## src/rtl/alu_mul_sequencer.sv

```systemverilog
// Multi-cycle unsigned shift-and-add multiplier.
// All arithmetic goes through an external shared ALU; this block only sequences it.

`ifndef ADDITION
`define ADDITION 4'd0
`endif
`ifndef SHIFT_LEFT
`define SHIFT_LEFT 4'd5
`endif
`ifndef SHIFT_RIGHT
`define SHIFT_RIGHT 4'd6
`endif

module alu_mul_sequencer #(
    parameter int BITSIZE = 32
) (
    input  logic               clk,
    input  logic               rst_i,
    input  logic               req_valid_i,
    output logic               req_ready_o,
    input  logic [BITSIZE-1:0] a_i,
    input  logic [BITSIZE-1:0] b_i,
    input  logic               abort_i,
    output logic               resp_valid_o,
    input  logic               resp_ready_i,
    output logic [BITSIZE-1:0] result_o,
    output logic               overflow_o,
    output logic [BITSIZE-1:0] alu_a_o,
    output logic [BITSIZE-1:0] alu_b_o,
    output logic [3:0]         alu_op_o,
    input  logic [BITSIZE-1:0] alu_r_i,
    input  logic               alu_ovf_i
);

    localparam logic [2:0] IDLE = 3'd0;
    localparam logic [2:0] ADD  = 3'd1;
    localparam logic [2:0] SHL  = 3'd2;
    localparam logic [2:0] SHR  = 3'd3;
    localparam logic [2:0] DONE = 3'd4;

    logic [2:0]         state;
    logic [BITSIZE-1:0] acc;
    logic [BITSIZE-1:0] mcand;
    logic [BITSIZE-1:0] mplier;
    logic               ovf;

    always_comb begin
        alu_a_o  = '0;
        alu_b_o  = '0;
        alu_op_o = `ADDITION;
        case (state)
            ADD: begin
                alu_a_o  = acc;
                alu_b_o  = mcand;
                alu_op_o = `ADDITION;
            end
            SHL: begin
                alu_a_o  = mcand;
                alu_op_o = `SHIFT_LEFT;
            end
            SHR: begin
                alu_a_o  = mplier;
                alu_op_o = `SHIFT_RIGHT;
            end
            default: ;
        endcase
    end

    assign req_ready_o  = (state == IDLE);
    assign resp_valid_o = (state == DONE);
    assign result_o     = acc;
    assign overflow_o   = ovf;

    always_ff @(posedge clk or posedge rst_i) begin
        if (rst_i) begin
            state  <= IDLE;
            acc    <= '0;
            mcand  <= '0;
            mplier <= '0;
            ovf    <= 1'b0;
        end else if (state != IDLE && abort_i) begin
            state <= IDLE;
        end else begin
            case (state)
                IDLE: begin
                    if (req_valid_i) begin
                        mcand  <= a_i;
                        mplier <= b_i;
                        acc    <= '0;
                        ovf    <= 1'b0;
                        if (b_i == '0)
                            state <= DONE;
                        else if (b_i[0])
                            state <= ADD;
                        else
                            state <= SHL;
                    end
                end
                ADD: begin
                    acc   <= alu_r_i;
                    ovf   <= ovf | alu_ovf_i;
                    state <= SHL;
                end
                SHL: begin
                    mcand <= alu_r_i;
                    // A dropped multiplicand MSB only matters if a higher multiplier bit would still add it.
                    if (mcand[BITSIZE-1] && ((mplier >> 1) != '0))
                        ovf <= 1'b1;
                    state <= (alu_r_i == '0) ? DONE : SHR;
                end
                SHR: begin
                    mplier <= alu_r_i;
                    if (alu_r_i == '0)
                        state <= DONE;
                    else if (alu_r_i[0])
                        state <= ADD;
                    else
                        state <= SHL;
                end
                DONE: begin
                    if (resp_ready_i)
                        state <= IDLE;
                end
                default: state <= IDLE;
            endcase
        end
    end

endmodule

```

## config.mk

```make
export PLATFORM = asap7
export DESIGN_NAME = alu_mul_sequencer
export DESIGN_NICKNAME = d
export VERILOG_FILES = /design/src/rtl/alu_mul_sequencer.sv
export SDC_FILE = /design/constraint.sdc
export NUM_CORES = 1
export LEC_CHECK = 0
export BUFFER_PORTS_ARGS = -buffer_cell BUFx4_ASAP7_75t_R
export CAP_MARGIN = 30
export CORE_ASPECT_RATIO = 1.5
export CORE_MARGIN = 3
export CORE_UTILIZATION = 50
export CORNER = BC
export DETAILED_ROUTE_END_ITERATION = 10
export PLACE_DENSITY = 0.77
export SLEW_MARGIN = 20
export SYNTH_ARGS = -nofsm -noshare
export SYNTH_HDL_FRONTEND = slang
export SYNTH_SLANG_ARGS = --single-unit
```

## constraint.sdc

```tcl
# times in ps, capacitances in fF
create_clock -name clk -period 470 [get_ports clk]
set_input_delay 117.5 -clock clk [delete_from_list [all_inputs] [get_ports clk]]
set_output_delay 117.5 -clock clk [all_outputs]
set_load 2 [all_outputs]
```

; ---- Word-level counts from Yosys, hierarchy flattened
; Cells that the tools add are included.
[word_totals]
wordCells = 52
reg_bits = 100
inputBits = 102
[op_classes]
muxes = 21
bitwise_logic = 2
eq_ne = 8
n_reduce_logical = 16
[op_table]
columns = cell, n
row1 = 32-bit one-hot mux with 2 select lines, 3
row2 = 32-bit two-way mux, 4
row3 = 32-bit one-hot mux with 3 select lines, 1
row4 = 32-bit logical NOT, 2
row5 = 32-bit nonzero test, 1
row6 = 3-bit two-way mux, 6
row7 = 3-bit one-hot mux with 5 select lines, 1
row8 = 3-bit AND reduction, 3
row9 = "3-bit by 2-bit == test with 1-bit output, second input constant", 2
row10 = 3-bit one-hot mux with 2 select lines, 1
row11 = 2-bit nonzero test, 3
row12 = 3-bit nonzero test, 2
row13 = 2-bit two-way mux, 2
row14 = "2-bit != test, second input constant", 2
row15 = 4-bit AND reduction, 1
row16 = "3-bit by 1-bit == test with 1-bit output, second input constant", 1
row17 = "3-bit == test, second input constant", 1
row18 = 3-bit logical NOT, 1
row19 = "3-bit by 1-bit != test with 1-bit output, second input constant", 1
row20 = "3-bit by 2-bit != test with 1-bit output, second input constant", 1
row21 = 1-bit one-hot mux with 3 select lines, 1
row22 = 1-bit logical AND, 2
row23 = 1-bit two-way mux, 2
row24 = 2-bit AND reduction, 1
row25 = 2 further kinds, 2

; ---- Logic depth before layout (Yosys ltp)
; Gate-level depths: netlist of the first run.
[depth]
ltp_word = 5
mapped_depth = 9
ltp_nobuf = 6

; ---- Worst setup path before layout of the first run
; No wires, ideal clock.
[synth_timing]
path_kind = register -> output
startpoint = reg state[1]
endpoint = out alu_b_o[10]
path_buffers = 3
slack_ps = 197.0
stages_incl_launch_ff = 7
arrival_time_ps = 155.5
path_cell_list = DFFASRHQNx1 -> BUFx6f -> INVx1 -> OR3x1 -> BUFx2 -> BUFx2 -> NOR2x1
[synth_between]
elab_chain_len = 2
[synth_rtl]
columns = element, line_no
row1 = from (decl), 41  ; logic [2:0] state;
row2 = from (signal assigned), 109  ; state <= (alu_r_i == '0) ? DONE : SHR;
row3 = 3-bit by 1-bit == test with 1-bit output, 51  ; case (state)
row4 = 32-bit two-way mux, 51
row5 = to (decl), 29  ; output logic [BITSIZE-1:0] alu_b_o,
; No other way between the ends.

; ---- Final worst setup path of the first run
[layout_timing]
startpoint = reg state[1]
endpoint = out alu_op_o[1]
[layout_between]
elab_chain_len = 2
[layout_rtl]
columns = element, line_no
row1 = 3-bit by 2-bit == test with 1-bit output, 51
row2 = 3-bit one-hot mux with 2 select lines *, 51
row3 = to (decl), 30  ; output logic [3:0] alu_op_o,
; Every way passes the cells marked *; elsewhere a longest branch is shown, timed or not.

==> results.md, run 1 <==
* Final setup TNS at 0 ps
* Dpl hpwl at roughly 2400 um
* Mapped Avg Cell Area at 0.128 um2
* Top post-synthesis cells by area: DFFASRHQNx1 40%, OA21x2 7.6%, AO21x1 7.0%
* Hold Slack at 48.7 ps
* Die ar. at 397 um2
* Ant. Diodes at 0
* Worst-path maximum fanout at 34
* Worst hold path class: reg -> reg
* WP data arrival at about 310 ps
* Reg2Reg Depth at 6
* Post-Place Cell Area at between 100 and 150 um2
* Largest net degree at the start of global routing at 65
* Setup Crit Path Kind: reg -> out
* Worst slack at placement at 108 ps
* CTS resizes at 0
* 1st-pass router iterations at 4
* Final std cell area, no fill at 121 um2
* Outcome: completed
* Final core occ at 65.7%
* Post-route DRC violation count at 0
* Rel. slew slack at 44.7%
* Dominant cell type by area after synthesis: DFFASRHQNx1
* M3 WL at 1460 um
* Top post-synthesis cells by count: 100 x DFFASRHQNx1, 77 x AO21x1, 73 x INVx1
* Die Span Y at 22.9 um
* Post-route ant nets at 0
* I/O pins at slightly above 200
* Detailed Route WL at 3110 um
* Most common cell in the netlist: DFFASRHQNx1
* PortBufs at 203
* Core area at around 180 um2
* Synthesized area at between 90 and 100 um2
* CTS Buf Count at 9
* Setup crit start: state[1]
* GP Congestion at approximately 0.56
* Fin. max-slew vios at 0
* Final Power at ~2 mW
* Drt initial violations at 174
* Final nets at 1,111
* Ys Warns at 1
* Congestion Overflow GR at 0
* FF-to-FF Start: state[1]
* Pwr dens at about 17,000 nW/um2
* Vias/cell at roughly 7.0
* CP endpoint kind: primary output
* Deepest level of the CTS H-tree at 3
* Worst setup path end: alu_op_o[1]
* Initial Util at 51.8%
* Share of cells above drive strength 1 at 42.1%
* Clk Latency, worst-skew pair at ~49 ps
* Tot GR Track Use at between 9 and 10%
* Most common flop cell mapped by yosys: DFFASRHQNx1
* Synth unique cells at 28
* Clock Skews at ~3.2 ps
* Routed vias at 7,920
* Fill count at 1,124
* First-pass GRT wire length at 4440 um
* Final worst slack at 47.3 ps
* Layout area overhead at 26.9%
* Unrepaired setup endpoints after global routing: false
* Max clock buf depth at 2
* Worst Max-Slew Pin Slew at 177 ps
* Setup violations, final at 0
* TritonCTS clock tree: built
* Die Width at 17.3 um
* Root buffer cell: BUFx4
* Non-Filler Instances at approximately 1,100
* Post-route clock period utilization at around nine tenths
* Cell count after synthesis at 746
* Flops & latches, synth at 100
* Wl on M2 at 960 um
* Placed Cells at 1,120
* M4 wire len at 441 um
* Seq/Total Area, Yosys at 39.6%
* Row count at 61
* Post-CTS Hold Fix Bufs at 0
* Max_cap viols at 0
* WL/cell at roughly 2.7 um
* Hold Fails Final Rpt at 0
* Post-layout min period at ~420 ps
* Clk sinks at 100
* Flop2flop setup slack at 95 ps
* CP startpoint kind: flip-flop
* Hold wc startpoint: result_o[20]
* Leak at 64.8 nW
* Synth async-reset ratio at between 90% and 100%
* Reg-to-reg critical path endpoint: mplier[25]
* CP Data Required Time at 353 ps
* Worst-path clk slew at roughly 21 ps
* Fmax at 2370 MHz
* Top cell type's share of synthesized area at 39.6%
* Max VDD drop at 7.80 mV
* Vias in the first global route at 7,214
* Postcts setup bufs at 0
-- final cells by class --
type	count	area [um2]	share of cell area, %
sequential	100	37.9	31.2
inverter	75	3.32	2.74
tie	101	4.42	3.64
multi-input combinational	507	48.8	40.2
tap	122	3.56	2.93
timing repair buffer	215	22.0	18.1
clock inverter	4	0.321	0.264
clock buffer	10	1.09	0.900
-- logic make-up (layout without fill, tap and decap cells) --
| kind of cell | after synthesis | after routing | synth area share (%) |
|---|---|---|---|
| other | 2 | 101 | 0.0914 |
| buffers and inverters | 137 | 304 | 9.32 |
| AOI/OAI and AO/OA | 235 | 235 | 25.4 |
| DFF | 100 | 100 | 39.6 |
| and+or+nand+nor | 272 | 272 | 25.6 |
-- state kept, by name, indices dropped and copies added (netlist names) --
| signal | count |
|---|---|
| overflow_o | 1 |
| mplier | 32 |
| state | 3 |
| mcand | 32 |
| result_o | 32 |
-- where the power goes --
| group | switching, mW | leakage (nW) | internal, mW |
|---|---|---|---|
| clock network | 0.110 | 1.07 | 0.0609 |
| logic | 0.553 | 52.4 | 0.647 |
| registers | 0.153 | 11.3 | 0.520 |
-- critical path: stages (launching register included) --
cell and delay (ps):
DFFASRHQNx1 79, OR3x2 71, INVx2 55, BUFx4 37
-- cell usage in the layout, fill, tap and decap left out, types with 3 or more instances in the layout --
| cell type | Yosys | final |
|---|---|---|
| AND2x2 | 66 | 66 |
| AND3x1 | 36 | 36 |
| AND4x1 | 7 | 7 |
| AND5x1 | 3 | 3 |
| AO21x1 | 77 | 77 |
| AO21x2 | 21 | 21 |
| AO22x1 | 32 | 32 |
| BUFx3 | 8 | 8 |
| BUFx4 | 0 | 212 |
| BUFx6f | 3 | 4 |
| DFFASRHQNx1 | 100 | 100 |
| INVx1 | 73 | 72 |
| INVx2 | 2 | 3 |
| INVx3 | 0 | 3 |
| NAND2x1 | 67 | 67 |
| NOR2x1 | 66 | 66 |
| OA211x2 | 32 | 32 |
| OA21x2 | 71 | 71 |
| OR4x1 | 11 | 11 |
| OR5x1 | 10 | 10 |
| TIEHIx1 | 1 | 100 |
-- metal layers --
layer	share of wire (%)	global-route usage (%)
M7	0	0
M6	0	0
M5	8.0	4.64
M4	14	5.24
M3	47	18.2
M2	31	16.8
-- how the worst min path moves through the flow --
stage | to | slack (ps) | cells after the start
2_1_floorplan | overflow_o | 49 | 2
3_3_place_gp | result_o[10] | 48 | 2
3_5_place_dp | result_o[10] | 49 | 2
4_1_cts | result_o[20] | 49 | 2
5_1_grt | result_o[10] | 51 | 2
6_report | result_o[20] | 49 | 2
No activity file was read; power rests on OpenSTA's default activity.
==> run 2: changes to the inputs <==
--- a/config.mk
+++ b/config.mk
@@ -12,6 +12,7 @@
 export CORE_UTILIZATION = 50
 export CORNER = BC
 export DETAILED_ROUTE_END_ITERATION = 10
+export GPL_TIMING_DRIVEN = 0
 export PLACE_DENSITY = 0.77
 export SLEW_MARGIN = 20
 export SYNTH_ARGS = -nofsm -noshare
==> run 2 against run 1 <==
- die area is the same
- critical endpoint is now alu_b_o[30]
- largest power group unchanged
- clock power is essentially flat
- sequential power shrank 2%
==> results.md, run 2 (synthesized netlist as in run 1, its figures left out) <==
* Reg-to-reg critical path endpoint: mplier[11] (was mplier[25])
* Detailed Route WL at 3310 um (was 3110 um)
* Sw frac at 39.7% (was 39.9%)
* Max clock buf depth at 2 (unchanged)
* WP data arrival at 246 ps (was 305 ps)
* CP endpoint kind: primary output (unchanged)
* Clk Latency, worst-skew pair at 50 ps (was 49 ps)
* Setup violations, final at 0 (unchanged)
* Core area at 185 um2 (unchanged)
* Reg2Reg Depth at 7 (was 6)
* GP Congestion at 0.575 (was 0.559)
* Die Width at 17.3 um (unchanged)
* Drt initial violations at 162 (was 174)
* CTS Buf Count at 9 (unchanged)
* Postcts setup bufs at 0 (unchanged)
* First-pass GRT wire length at 4690 um (was 4440 um)
* TritonCTS clock tree: built (unchanged)
* Hold wc startpoint: result_o[21] (was result_o[20])
* Post-layout min period at 364 ps (was 423 ps)
* Final worst slack at 106 ps (was 47.3 ps)
* Wl on M2 at 924 um (was 960 um)
* Worst slack at placement at 164 ps (was 108 ps)
* Commonest non-fill, non-tap cell in the layout: BUFx4 (unchanged)
* Pwr dens at 16,800 nW/um2 (about the same)
* Outcome: completed (unchanged)
* Internal at 1.28 mW (was 1.23 mW)
* Die ar. at 397 um2 (unchanged)
* Congestion Overflow GR at 0 (unchanged)
* WL/cell at 2.80 um (was 2.74 um)
* Deepest level of the CTS H-tree at 3 (unchanged)
* Max VDD drop at 8.57 mV (was 7.80 mV)
* Clock power frac at 7.9% (was 8.4%)
* Root buffer cell: BUFx4 (unchanged)
* Share of cells above drive strength 1 at 44.8% (was 42.1%)
* Ant. Diodes at 0 (unchanged)
* Initial Util at 51.8% (unchanged)
* Max_cap viols at 0 (unchanged)
* I/O pins at 205 (unchanged)
* Vias/cell at 7.05 (was 6.98)
* Tot GR Track Use at 9.71% (was 9.15%)
* Max incr delay on CP at 44 ps (was 79 ps)
* Hold depth at 2 (unchanged)
* Largest net degree at the start of global routing at 50 (was 65)
* Vias in the first global route at 7,755 (was 7,214)
* Worst hold path class: reg -> reg (unchanged)
* Post-route DRC violation count at 0 (unchanged)
* Worst Max-Slew Pin Slew at 110 ps (was 177 ps)
* 1st-pass router iterations at 4 (unchanged)
* M4 wire len at 555 um (was 441 um)
* CP startpoint kind: flip-flop (unchanged)
* Final setup TNS at 0 ps (unchanged)
* Buf/Inv on CP at 5 (was 2)
* Sequential Power Share at 31.0% (was 32.9%)
* Unrepaired setup endpoints after global routing: false (unchanged)
* Crit path cell chain: BUFx6f, INVx1, OR3x1, BUFx2, BUFx2, NOR2x1, BUFx4 (was OR3x2, INVx2, BUFx4)
* Worst-path clk slew at 20 ps (was 21 ps)
* Fill count at 1,113 (was 1,124)
* Hold Fails Final Rpt at 0 (unchanged)
* Stages on worst setup path at 7 (was 3)
* Final nets at 1,163 (was 1,111)
* Routed vias at 8,352 (was 7,920)
* M3 WL at 1550 um (was 1460 um)
* Flop2flop setup slack at 249 ps (was 95 ps)
* Final Power at 2.13 mW (was 2.04 mW)
* Leak at 69.3 nW (was 64.8 nW)
* Worst-path maximum fanout at 10 (was 34)
* PortBufs at 203 (unchanged)
* Setup Crit Path Kind: reg -> out (unchanged)
* Logic pwr share at 61.0% (was 58.7%)
* CP dominant cell by count: BUFx2
* Clock Skews at 3.35 ps (was 3.16 ps)
* Post-CTS Hold Fix Bufs at 0 (unchanged)
* Rel. slew slack at 65.6% (was 44.7%)
* FF-to-FF Start: state[2] (was state[1])
* Post-route ant nets at 0 (unchanged)
* Slowest-stage cell, CP: DFFASRHQNx1 (unchanged)
* Fin. max-slew vios at 0 (unchanged)
* Dpl hpwl at 2720 um (was 2430 um)
* Most frequent cells in the layout: 212 x BUFx4, 100 x DFFASRHQNx1, 100 x TIEHIx1 (unchanged)
* Clk sinks at 100 (unchanged)
* Fmax at 2750 MHz (was 2370 MHz)
* Hold endpoint: result_o[21] (was result_o[20])
* Post-route clock period utilization at 77.4% (was 89.9%)
* Crit-path leading delay family: buffers and inverters (unchanged)
* CTS resizes at 0 (unchanged)
* Die Span Y at 22.9 um (unchanged)
* CP Data Required Time at 353 ps (about the same)
* Layout area overhead at 32.0% (was 26.9%)
* Row count at 61 (unchanged)
* NetSw at 0.844 mW (was 0.816 mW)
==> run 2: changes by cell type in the layout (fill, tap and decap cells not counted) <==
cell,before,now
BUFx16f,0,2
BUFx12f,0,4
OR3x2,2,1
BUFx6f,4,3
BUFx2,0,48
OR3x1,2,3
INVx2,3,2
INVx5,1,0
BUFx8,1,0
BUFx12,0,1
==> run 2: worst max path at each step <==
| stage | from | to | slack [ps] |
|---|---|---|---|
| global route | state[1] | alu_b_o[29] | 97 |
| CTS | state[1] | alu_b_o[27] | 108 |
| floorplan | rst_i | mcand[0] | 169 |
| global placement | rst_i | mplier[4] | 94 |
| detailed placement | state[1] | alu_b_o[27] | 164 |
| finish | state[1] | alu_b_o[30] | 106 |
==> run 2: final cells by class <==
type,instances,area (um2),share of cell area (%)
buffer,62,5.61,4.44
multi-input combinational,507,48.8,38.6
tie,101,4.42,3.50
timing repair buffer,205,21.4,16.9
inverter,75,3.34,2.64
clock buffer,11,1.22,0.969
clock inverter,2,0.146,0.115
sequential,100,37.9,30.0
tap,122,3.56,2.81
==> run 2: worst reg2reg max path, stage delays in order (launching register included) <==
cell	delay, ps
DFFASRHQNx1	51
INVx1	22
OR3x2	37
INVx2	19
AO21x2	23
BUFx12f	16
BUFx3	23
AO21x2	17
==> run 2: stage by stage <==
stage               hold WS, ps  std cells  instance area [um2]  util (%)
CTS                        48.9       1185                  126      68.3
finish                     49.0       1185                  126      68.3
floorplan                  48.6        845                  100         -
detailed placement         48.8       1172                  125      67.6
global route               50.4       1185                  126      68.3
global placement           48.5       1170                  124      67.2
==> run 2: power groups by stage <==
stage,Sequential (mW),Clock (mW),Combinational (mW)
floorplan,0.653,0,0.910
global placement,0.672,0,1.30
detailed placement,0.670,0,1.30
CTS,0.660,0.169,1.31
global route,0.670,0.178,1.35
finish,0.661,0.169,1.30
==> run 2: routing by layer <==
metal,up-vias,GRT usage [%],part of all wire [%]
M7,-,0,0
M5,0,5.28,8.6
M2,4508,16.7,28
M6,0,0,0
M3,640,19.3,47
M1,3046,-,-
M4,158,6.61,17
